## config.mk

```make
export PLATFORM = ihp-sg13g2
export DESIGN_NAME = pl_hazard_unit
export DESIGN_NICKNAME = d
export VERILOG_FILES = /design/src/rtl/pl_pkg.sv /design/src/rtl/pl_fwd_sel.sv /design/src/rtl/pl_hazard_unit.sv
export SDC_FILE = /design/constraint.sdc
export NUM_CORES = 1
export LEC_CHECK = 0
export CORE_ASPECT_RATIO = 0.7
export CORE_MARGIN = 20
export CORE_UTILIZATION = 40
export CTS_CLUSTER_SIZE = 6
export DETAILED_ROUTE_END_ITERATION = 10
export DONT_BUFFER_PORTS = 1
export GPL_TIMING_DRIVEN = 0
export HOLD_SLACK_MARGIN = 0.12
export PLACE_DENSITY = 0.58
export SLEW_MARGIN = 20
export SYNTH_ARGS = -nofsm -noshare
export SYNTH_HDL_FRONTEND = slang
export SYNTH_SLANG_ARGS = --single-unit
export TNS_END_PERCENT = 20
```

## constraint.sdc

```tcl
create_clock -name clk -period 5.1 [get_ports clk]
set_input_delay 1.53 -clock clk [delete_from_list [all_inputs] [get_ports clk]]
set_output_delay 1.53 -clock clk [all_outputs]
set_load 0.01 [all_outputs]
```

## src/rtl/pl_pkg.sv

```systemverilog
// Shared definitions for the pipeline hazard controller: result-select and
// forward-select encodings, the load-use FSM states, and the control bundle.
package pl_pkg;

  localparam logic [1:0] RESULT_SRC_LOAD = 2'b01;

  localparam logic [1:0] FWD_RF  = 2'b00;
  localparam logic [1:0] FWD_WB  = 2'b01;
  localparam logic [1:0] FWD_MEM = 2'b10;

  typedef enum logic [0:0] {
    ST_RUN     = 1'b0,
    ST_LU_WAIT = 1'b1
  } hz_state_e;

  typedef struct packed {
    logic stall_f;
    logic stall_d;
    logic stall_e;
    logic stall_m;
    logic flush_d;
    logic flush_e;
    logic flush_w;
  } hz_ctrl_t;

  // A load in execute whose destination feeds the instruction in decode.
  // x0 never carries a dependency.
  function automatic logic load_use(input logic [1:0] result_src_e,
                                    input logic [4:0] rd_e,
                                    input logic [4:0] rs1_d,
                                    input logic [4:0] rs2_d);
    return (result_src_e == RESULT_SRC_LOAD) && (rd_e != 5'd0) &&
           ((rd_e == rs1_d) || (rd_e == rs2_d));
  endfunction

endpackage

```

## src/rtl/pl_fwd_sel.sv

```systemverilog
// Forward-select for one execute-stage operand. The memory-stage result is
// newer than the writeback result, so it wins when both match.
module pl_fwd_sel
  import pl_pkg::*;
(
  input  logic [4:0] rs,
  input  logic [4:0] rd_m,
  input  logic       regwrite_m,
  input  logic [4:0] rd_w,
  input  logic       regwrite_w,
  output logic [1:0] sel
);

  // Pick the youngest in-flight producer of rs, ignoring x0.
  always_comb begin
    sel = FWD_RF;
    if (regwrite_m && (rd_m != 5'd0) && (rd_m == rs)) begin
      sel = FWD_MEM;
    end else if (regwrite_w && (rd_w != 5'd0) && (rd_w == rs)) begin
      sel = FWD_WB;
    end else begin
      sel = FWD_RF;
    end
  end

endmodule

```

## src/rtl/pl_hazard_unit.sv

```systemverilog
// Pipeline hazard controller for the 5-stage core. Drives the hold (stall)
// and clear-to-bubble (flush) controls of every pipeline register in the
// same cycle, sequences multi-cycle load-use bubbles and counts stall/flush
// cycles. LOAD_BUBBLES is meaningful in the range 1..7.
module pl_hazard_unit
  import pl_pkg::*;
#(
  parameter int LOAD_BUBBLES = 1,
  parameter int CNT_W        = 32
) (
  input  logic             clk,
  input  logic             reset,
  input  logic [4:0]       Rs1D,
  input  logic [4:0]       Rs2D,
  input  logic [4:0]       Rs1E,
  input  logic [4:0]       Rs2E,
  input  logic [4:0]       RdE,
  input  logic [1:0]       Result_srcE,
  input  logic [4:0]       RdM,
  input  logic             regwriteM,
  input  logic [4:0]       RdW,
  input  logic             regwriteW,
  input  logic             PCSrcE,
  input  logic             MemBusyM,
  output logic             StallF,
  output logic             StallD,
  output logic             StallE,
  output logic             StallM,
  output logic             FlushD,
  output logic             FlushE,
  output logic             FlushW,
  output logic [1:0]       ForwardAE,
  output logic [1:0]       ForwardBE,
  output logic [CNT_W-1:0] StallCnt,
  output logic [CNT_W-1:0] FlushCnt
);

  // Bubbles still owed after the one inserted in the hazard-detect cycle.
  localparam logic [2:0] LU_RELOAD = 3'(LOAD_BUBBLES - 1);
  localparam bit         LU_MULTI  = (LOAD_BUBBLES > 1);

  hz_state_e  state_r;
  hz_state_e  next_state_s;
  logic [2:0] bub_cnt_r;
  logic [2:0] next_bub_cnt_s;
  logic       lu_hazard_s;
  hz_ctrl_t   ctrl_s;
  logic [1:0] fwd_a_s;
  logic [1:0] fwd_b_s;

  assign lu_hazard_s = load_use(Result_srcE, RdE, Rs1D, Rs2D);

  pl_fwd_sel u_fwd_a (
    .rs         (Rs1E),
    .rd_m       (RdM),
    .regwrite_m (regwriteM),
    .rd_w       (RdW),
    .regwrite_w (regwriteW),
    .sel        (fwd_a_s)
  );

  pl_fwd_sel u_fwd_b (
    .rs         (Rs2E),
    .rd_m       (RdM),
    .regwrite_m (regwriteM),
    .rd_w       (RdW),
    .regwrite_w (regwriteW),
    .sel        (fwd_b_s)
  );

  // State register and bubble down-counter.
  always_ff @(posedge clk or posedge reset) begin
    if (reset) begin
      state_r   <= ST_RUN;
      bub_cnt_r <= 3'd0;
    end else begin
      state_r   <= next_state_s;
      bub_cnt_r <= next_bub_cnt_s;
    end
  end

  // Next-state logic: a memory freeze holds everything, a redirect aborts
  // any pending bubbles, otherwise the load-use sequence runs.
  always_comb begin
    next_state_s   = state_r;
    next_bub_cnt_s = bub_cnt_r;
    if (MemBusyM) begin
      next_state_s   = state_r;
      next_bub_cnt_s = bub_cnt_r;
    end else if (PCSrcE) begin
      next_state_s   = ST_RUN;
      next_bub_cnt_s = 3'd0;
    end else begin
      case (state_r)
        ST_RUN: begin
          if (lu_hazard_s && LU_MULTI) begin
            next_state_s   = ST_LU_WAIT;
            next_bub_cnt_s = LU_RELOAD;
          end else begin
            next_state_s   = ST_RUN;
            next_bub_cnt_s = 3'd0;
          end
        end
        ST_LU_WAIT: begin
          if (bub_cnt_r <= 3'd1) begin
            next_state_s   = ST_RUN;
            next_bub_cnt_s = 3'd0;
          end else begin
            next_state_s   = ST_LU_WAIT;
            next_bub_cnt_s = bub_cnt_r - 3'd1;
          end
        end
        default: begin
          next_state_s   = ST_RUN;
          next_bub_cnt_s = 3'd0;
        end
      endcase
    end
  end

  // Output decode by priority; reset forces bubbles into D and E so nothing
  // issues while the core is held.
  always_comb begin
    ctrl_s = '0;
    if (reset) begin
      ctrl_s.flush_d = 1'b1;
      ctrl_s.flush_e = 1'b1;
    end else if (MemBusyM) begin
      ctrl_s.stall_f = 1'b1;
      ctrl_s.stall_d = 1'b1;
      ctrl_s.stall_e = 1'b1;
      ctrl_s.stall_m = 1'b1;
      ctrl_s.flush_w = 1'b1;
    end else if (PCSrcE) begin
      ctrl_s.flush_d = 1'b1;
      ctrl_s.flush_e = 1'b1;
    end else if ((state_r == ST_LU_WAIT) || lu_hazard_s) begin
      ctrl_s.stall_f = 1'b1;
      ctrl_s.stall_d = 1'b1;
      ctrl_s.flush_e = 1'b1;
    end else begin
      ctrl_s = '0;
    end
  end

  assign StallF    = ctrl_s.stall_f;
  assign StallD    = ctrl_s.stall_d;
  assign StallE    = ctrl_s.stall_e;
  assign StallM    = ctrl_s.stall_m;
  assign FlushD    = ctrl_s.flush_d;
  assign FlushE    = ctrl_s.flush_e;
  assign FlushW    = ctrl_s.flush_w;
  assign ForwardAE = reset ? FWD_RF : fwd_a_s;
  assign ForwardBE = reset ? FWD_RF : fwd_b_s;

  // Performance counters: fetch-stall cycles and execute-flush cycles,
  // wrapping at 2^CNT_W.
  always_ff @(posedge clk or posedge reset) begin
    if (reset) begin
      StallCnt <= '0;
      FlushCnt <= '0;
    end else begin
      if (ctrl_s.stall_f) begin
        StallCnt <= StallCnt + CNT_W'(1);
      end
      if (ctrl_s.flush_e) begin
        FlushCnt <= FlushCnt + CNT_W'(1);
      end
    end
  end

endmodule

```

Word-level counts from Yosys, hierarchy flattened
Index checks and enable logic that the tools add are counted.
{"block": "totals", "regBits": 68, "inputBits": 43, "out_inout_bits": 75, "elab_cells": 51}
{"block": "classes", "addsub": 3, "magnitude_cmp": 1, "eq_ne": 7, "mux": 22, "bitwise": 1, "n_reduce_logical": 13}
{"cell": "$add 32x1->32 const B", "count": 2}
{"cell": "$eq 5x5->1", "count": 6}
{"cell": "$mux 2", "count": 8}
{"cell": "$reduce_bool 5->1", "count": 3}
{"cell": "$mux 4", "count": 3}
{"cell": "$logic_and 1x1->1", "count": 8}
{"cell": "$mux 1", "count": 7}
{"cell": "$mux 3", "count": 2}
{"cell": "$pmux 3 s2", "count": 1}
{"cell": "$le 3x1->1 const B", "count": 1}
{"cell": "$sub 3x1->3 const B", "count": 1}
{"cell": "$eq 2x1->1 const B", "count": 1}
{"cell": "$logic_or 1x1->1", "count": 2}
{"cell": "$pmux 1 s2", "count": 1}
{"cell": "$not 1->1", "count": 1}

Longest topological paths before layout
{"block": "logic_depth", "depth_word": 8, "ltp_mapped": 8}

Modules after synthesis
From an unflattened synthesis, not the netlist that was laid out.
{"block": "hier_totals", "cells_unflattened": 333, "hier_area_um2": 6399.4}
{"mod": "pl_hazard_unit", "n_inst": 1, "cells_per_inst": 293, "area_per_inst_um2": 5884.1, "seq_area_each_um2": 3331.2}
{"mod": "pl_fwd_sel", "n_inst": 2, "cells_per_inst": 20, "area_per_inst_um2": 257.6, "seq_area_each_um2": 0.0}

Least setup slack after synthesis
No wires, ideal clock.
{"block": "synth_path", "path_type": "in2out", "start": "in reset", "end": "out ForwardAE[0]", "arrival_ps": 3238, "setup_slack_ps": 332, "stages": 4, "cell_sequence": "inv_1 -> nand3_1 -> or4_1 -> nor4_1"}
{"block": "synth_between", "elab_chain_len": 1}
{"element": "start, declared", "line": "pl_hazard_unit.sv:12", "text": "input logic reset,"}
{"element": "$mux 2", "line": "pl_hazard_unit.sv:153", "text": "assign ForwardAE = reset ? FWD_RF : fwd_a_s;"}
{"element": "end, declared", "line": "pl_hazard_unit.sv:32", "text": "output logic [1:0] ForwardAE,"}
No other way between the ends.

Final worst setup path
{"block": "layout_path", "start": "in RdE[2]", "end": "out StallF"}
{"block": "layout_between", "elab_chain_len": 8, "word_cells_on_any_way": 11}
{"element": "start, declared", "line": "pl_hazard_unit.sv:17", "text": "input logic [4:0] RdE,"}
{"element": "$eq 5x5->1 or $reduce_bool 5->1 (tied branches)", "line": "pl_pkg.sv:33, pl_pkg.sv:32"}
{"element": "$logic_or 1x1->1 or $logic_and 1x1->1 (tied branches)", "line": "pl_pkg.sv:33, pl_pkg.sv:32"}
{"element": "$logic_and 1x1->1 (*)", "line": "pl_pkg.sv:32", "text": "return (result_src_e == RESULT_SRC_LOAD) && (rd_e != 5'd0) &&"}
{"element": "$logic_or 1x1->1 (*)", "line": "pl_hazard_unit.sv:137", "text": "end else if ((state_r == ST_LU_WAIT) || lu_hazard_s) begin"}
{"element": "$mux 2 (*)", "line": "pl_hazard_unit.sv:137"}
{"element": "$mux 4 (*)", "line": "pl_hazard_unit.sv:134", "text": "end else if (PCSrcE) begin"}
{"element": "$mux 4 (*)", "line": "pl_hazard_unit.sv:128", "text": "end else if (MemBusyM) begin"}
{"element": "$mux 4 (*)", "line": "pl_hazard_unit.sv:125", "text": "if (reset) begin"}
{"element": "end, declared", "line": "pl_hazard_unit.sv:25", "text": "output logic StallF,"}
Mark *: on every way between the ends. The rest lies on a longest branch, timed or not.

==> results.md <==
- Endpoints failing hold: 0
- Setup CP Type: in2out
- Io pins: 118
- Fin util: 47.80%
- TritonCTS clock tree: done
- Slowest cell on the critical path: buf_1
- Most frequent cells in the layout: dfrbpq_1, xnor2_1, nand3_1
- Worst-case clock buffer depth: 2
- RSZ-0062 raised after global routing: no
- Layout cell share with drive strength beyond 1: 6.835%
- Via/cell ratio: about 6.3
- Starting density of the core: a little over two fifths
- Total CTS buffers: 17
- Ant diodes: 0
- Outcome: complete, but fails checks
- MaxCap Viol Count: 0
- Detail Placement HPWL: 10.41 mm
- Final net count: 428
- Max Clock Freq: ~0.24 GHz
- Min Clock Period, post-route: 4.174 ns
- CTS root buffer: buf_8
- Leakage power: 549.7 nW
- Startpoint Class: primary input
- DRT iter0 DRCs: 75
- Worst Clk Skew: 0.004082 ns
- Yosys warnings: 1
- Worst path depth: 7
- Pin count of the biggest net entering global routing: 17
- Synth Cell Area: 6437 µm²
- Buf/Inv on CP: 3
- Slew HR: between 80% and 90%
- Failing checks: fanout limit
- Tap cells: 0
- Max VDD drop: around 0.0033 V
- Seq/Total Area, Yosys: between 50 and 60%
- Die area: between 20000 and 30000 µm²
- PD cells: 217.9 nW/µm²
- Crit path arrival time: 2.64 ns
- Sink Count: 68
- Area of the core: 15430 µm²
- FP Rows: 27
- Crit path max-delay family: buffers and inverters
- Skew-Pair Late Insertion Delay: 0.29 ns
- Total grt overflow: 0
- Max-fanout violation count: 1
- CP Cell Sequence: xor2_1 > nor3_1 > a22oi_1 > o21ai_1 > buf_2 > buf_1 > buf_1
- # DRC: 0
- Crit. End Element: output pin
- Syn Area/Cell: 18.45 µm²
- Detailed-route wire length: 13.02 mm
- Clock Pin Slew Worst Setup and Hold Paths: 0.03 ns
- Vias in the first global route: 2617
- Critical Path RT: approximately 3.6 ns
- Pins Over Slew Limit: 0
- Worst min path class: reg2reg
- Worst Tran Pin Value: 0.3695 ns
- Finish-stage setup viols: 0
- TritonRoute pass-1 iters: 4
- Placer Congestion: 0.5777
- Postcts setup bufs: 0
- Total power: 1.607 mW
- R2R depth: 8
- Top_reg_cell synth: dfrbpq_1
- Tcrit/Tclk final: 81.84%
- Netlist cell types: 24
- Via count: 2499
- Crit path largest cell delay: 0.21 ns
- Die Height: 146.1 µm
- First-pass GRT wire length: 19.39 mm
- Area grow syn2layout: 14.57%
- Synth Net Count: 392
- Initial antenna violation count: 0
- Commonest non-fill, non-tap cell in the layout: dfrbpq_1
- Post-route ant nets: 0
- Register bit count reported by yosys: 68
- CTS Hold Buffers Added: 0
- Crit Path Max Fanout: 8
- Cell mode on critical path: buf_1
- Number of gates resized after cts: 0
- Total track usage: 6.334%
- Hold Crit Depth: 2
- Die Wd: 191.6 µm
- Wire per inst: roughly 33 µm
- Port Buf Inserts: 0
- Mapped Cells: 349
- H-tree depth: 4
[power by group]
group / switching [mW] / internal [mW] / total (mW)
combinational: 0.0452 / 0.0435 / 0.0887
sequential: 0.0546 / 0.791 / 0.846
clock: 0.197 / 0.475 / 0.673
total: 0.297 / 1.31 / 1.61
[synth_stat cells, types with 9 or more instances]
| library cell | n | share of area (%) |
|---|---|---|
| dfrbpq_1 | 68 | 52 |
| xnor2_1 | 66 | 15 |
| nand3_1 | 36 | 5.1 |
| xor2_1 | 28 | 6.3 |
| nand2_1 | 23 | 2.6 |
| nand4_1 | 18 | 3.0 |
| and2_1 | 15 | 2.1 |
| inv_1 | 14 | 1.2 |
| o21ai_1 | 12 | 1.7 |
| and4_1 | 10 | 2.3 |
| nor2_1 | 9 | 1.0 |
[kinds of logic (layout without fill, tap and decap cells)]
kind of cell / after synthesis / after routing / synth area share, %
buf+inv: 26 / 72 / 2.734
flops: 68 / 68 / 51.75
xor+xnor: 94 / 94 / 21.20
simple gates: 140 / 140 / 21.28
compound gates: 21 / 21 / 3.043
[final timing paths]
check	start	end	slack [ns]
hold reg to reg	bub_cnt_r[2]	bub_cnt_r[2]	0.28
min in group asynchronous	reset	FlushCnt[23]	1.58
setup / recovery	RdE[2]	StallF	0.93
setup reg to reg	StallCnt[7]	StallCnt[20]	3.51
hold / removal	bub_cnt_r[2]	bub_cnt_r[2]	0.28
max in group asynchronous	reset	StallCnt[19]	2.91
[worst register-to-register path, stage by stage, from the launching register on]
cell      delay (ns)
dfrbpq_1        0.24
and4_1          0.22
and4_1          0.21
and3_1          0.15
and2_1          0.11
buf_2           0.10
buf_1           0.17
nand4_1         0.16
xnor2_1         0.11
[per-layer routing]
layer	vias up	part of all wire, %	global-route usage, %	wire length, µm
Metal1	1325	-	-	-
Metal2	1166	49	13.78	6410
Metal3	8	51	11.72	6594
Metal4	0	0.15	0	19
Metal5	-	0	0	0
[final cells by class]
| class | instances | area, µm² |
|---|---|---|
| sequential | 68 | 3331 |
| clock buffer | 17 | 749.3 |
| timing repair buffer | 17 | 123.4 |
| fill | 878 | 8056 |
| multi-input combinational | 255 | 2930 |
| inverter | 14 | 76.20 |
| clock inverter | 12 | 65.32 |
| buffer | 12 | 99.79 |
[per-stage QoR]
step | hold slack, ns | instances | instance area [µm²] | TNS (ns) | setup slack (ns)
5_1_grt | 0.3130 | 395 | 7376 | 0 | 0.8111
4_1_cts | 0.2820 | 395 | 7376 | 0 | 0.8867
3_3_place_gp | 0.2731 | 349 | 6437 | -0.2836 | -0.2672
2_1_floorplan | 0.2568 | 349 | 6437 | 0 | 0.3316
3_5_place_dp | 0.2734 | 366 | 6561 | 0 | 0.8966
6_report | 0.2809 | 395 | 7376 | 0 | 0.9260
[sequential cells by signal (all words and copies together) (netlist names)]
signal,cells
FlushCnt,32
state_r,1
bub_cnt_r,3
StallCnt,32
Note: power is estimated with default switching activity, not from simulation.
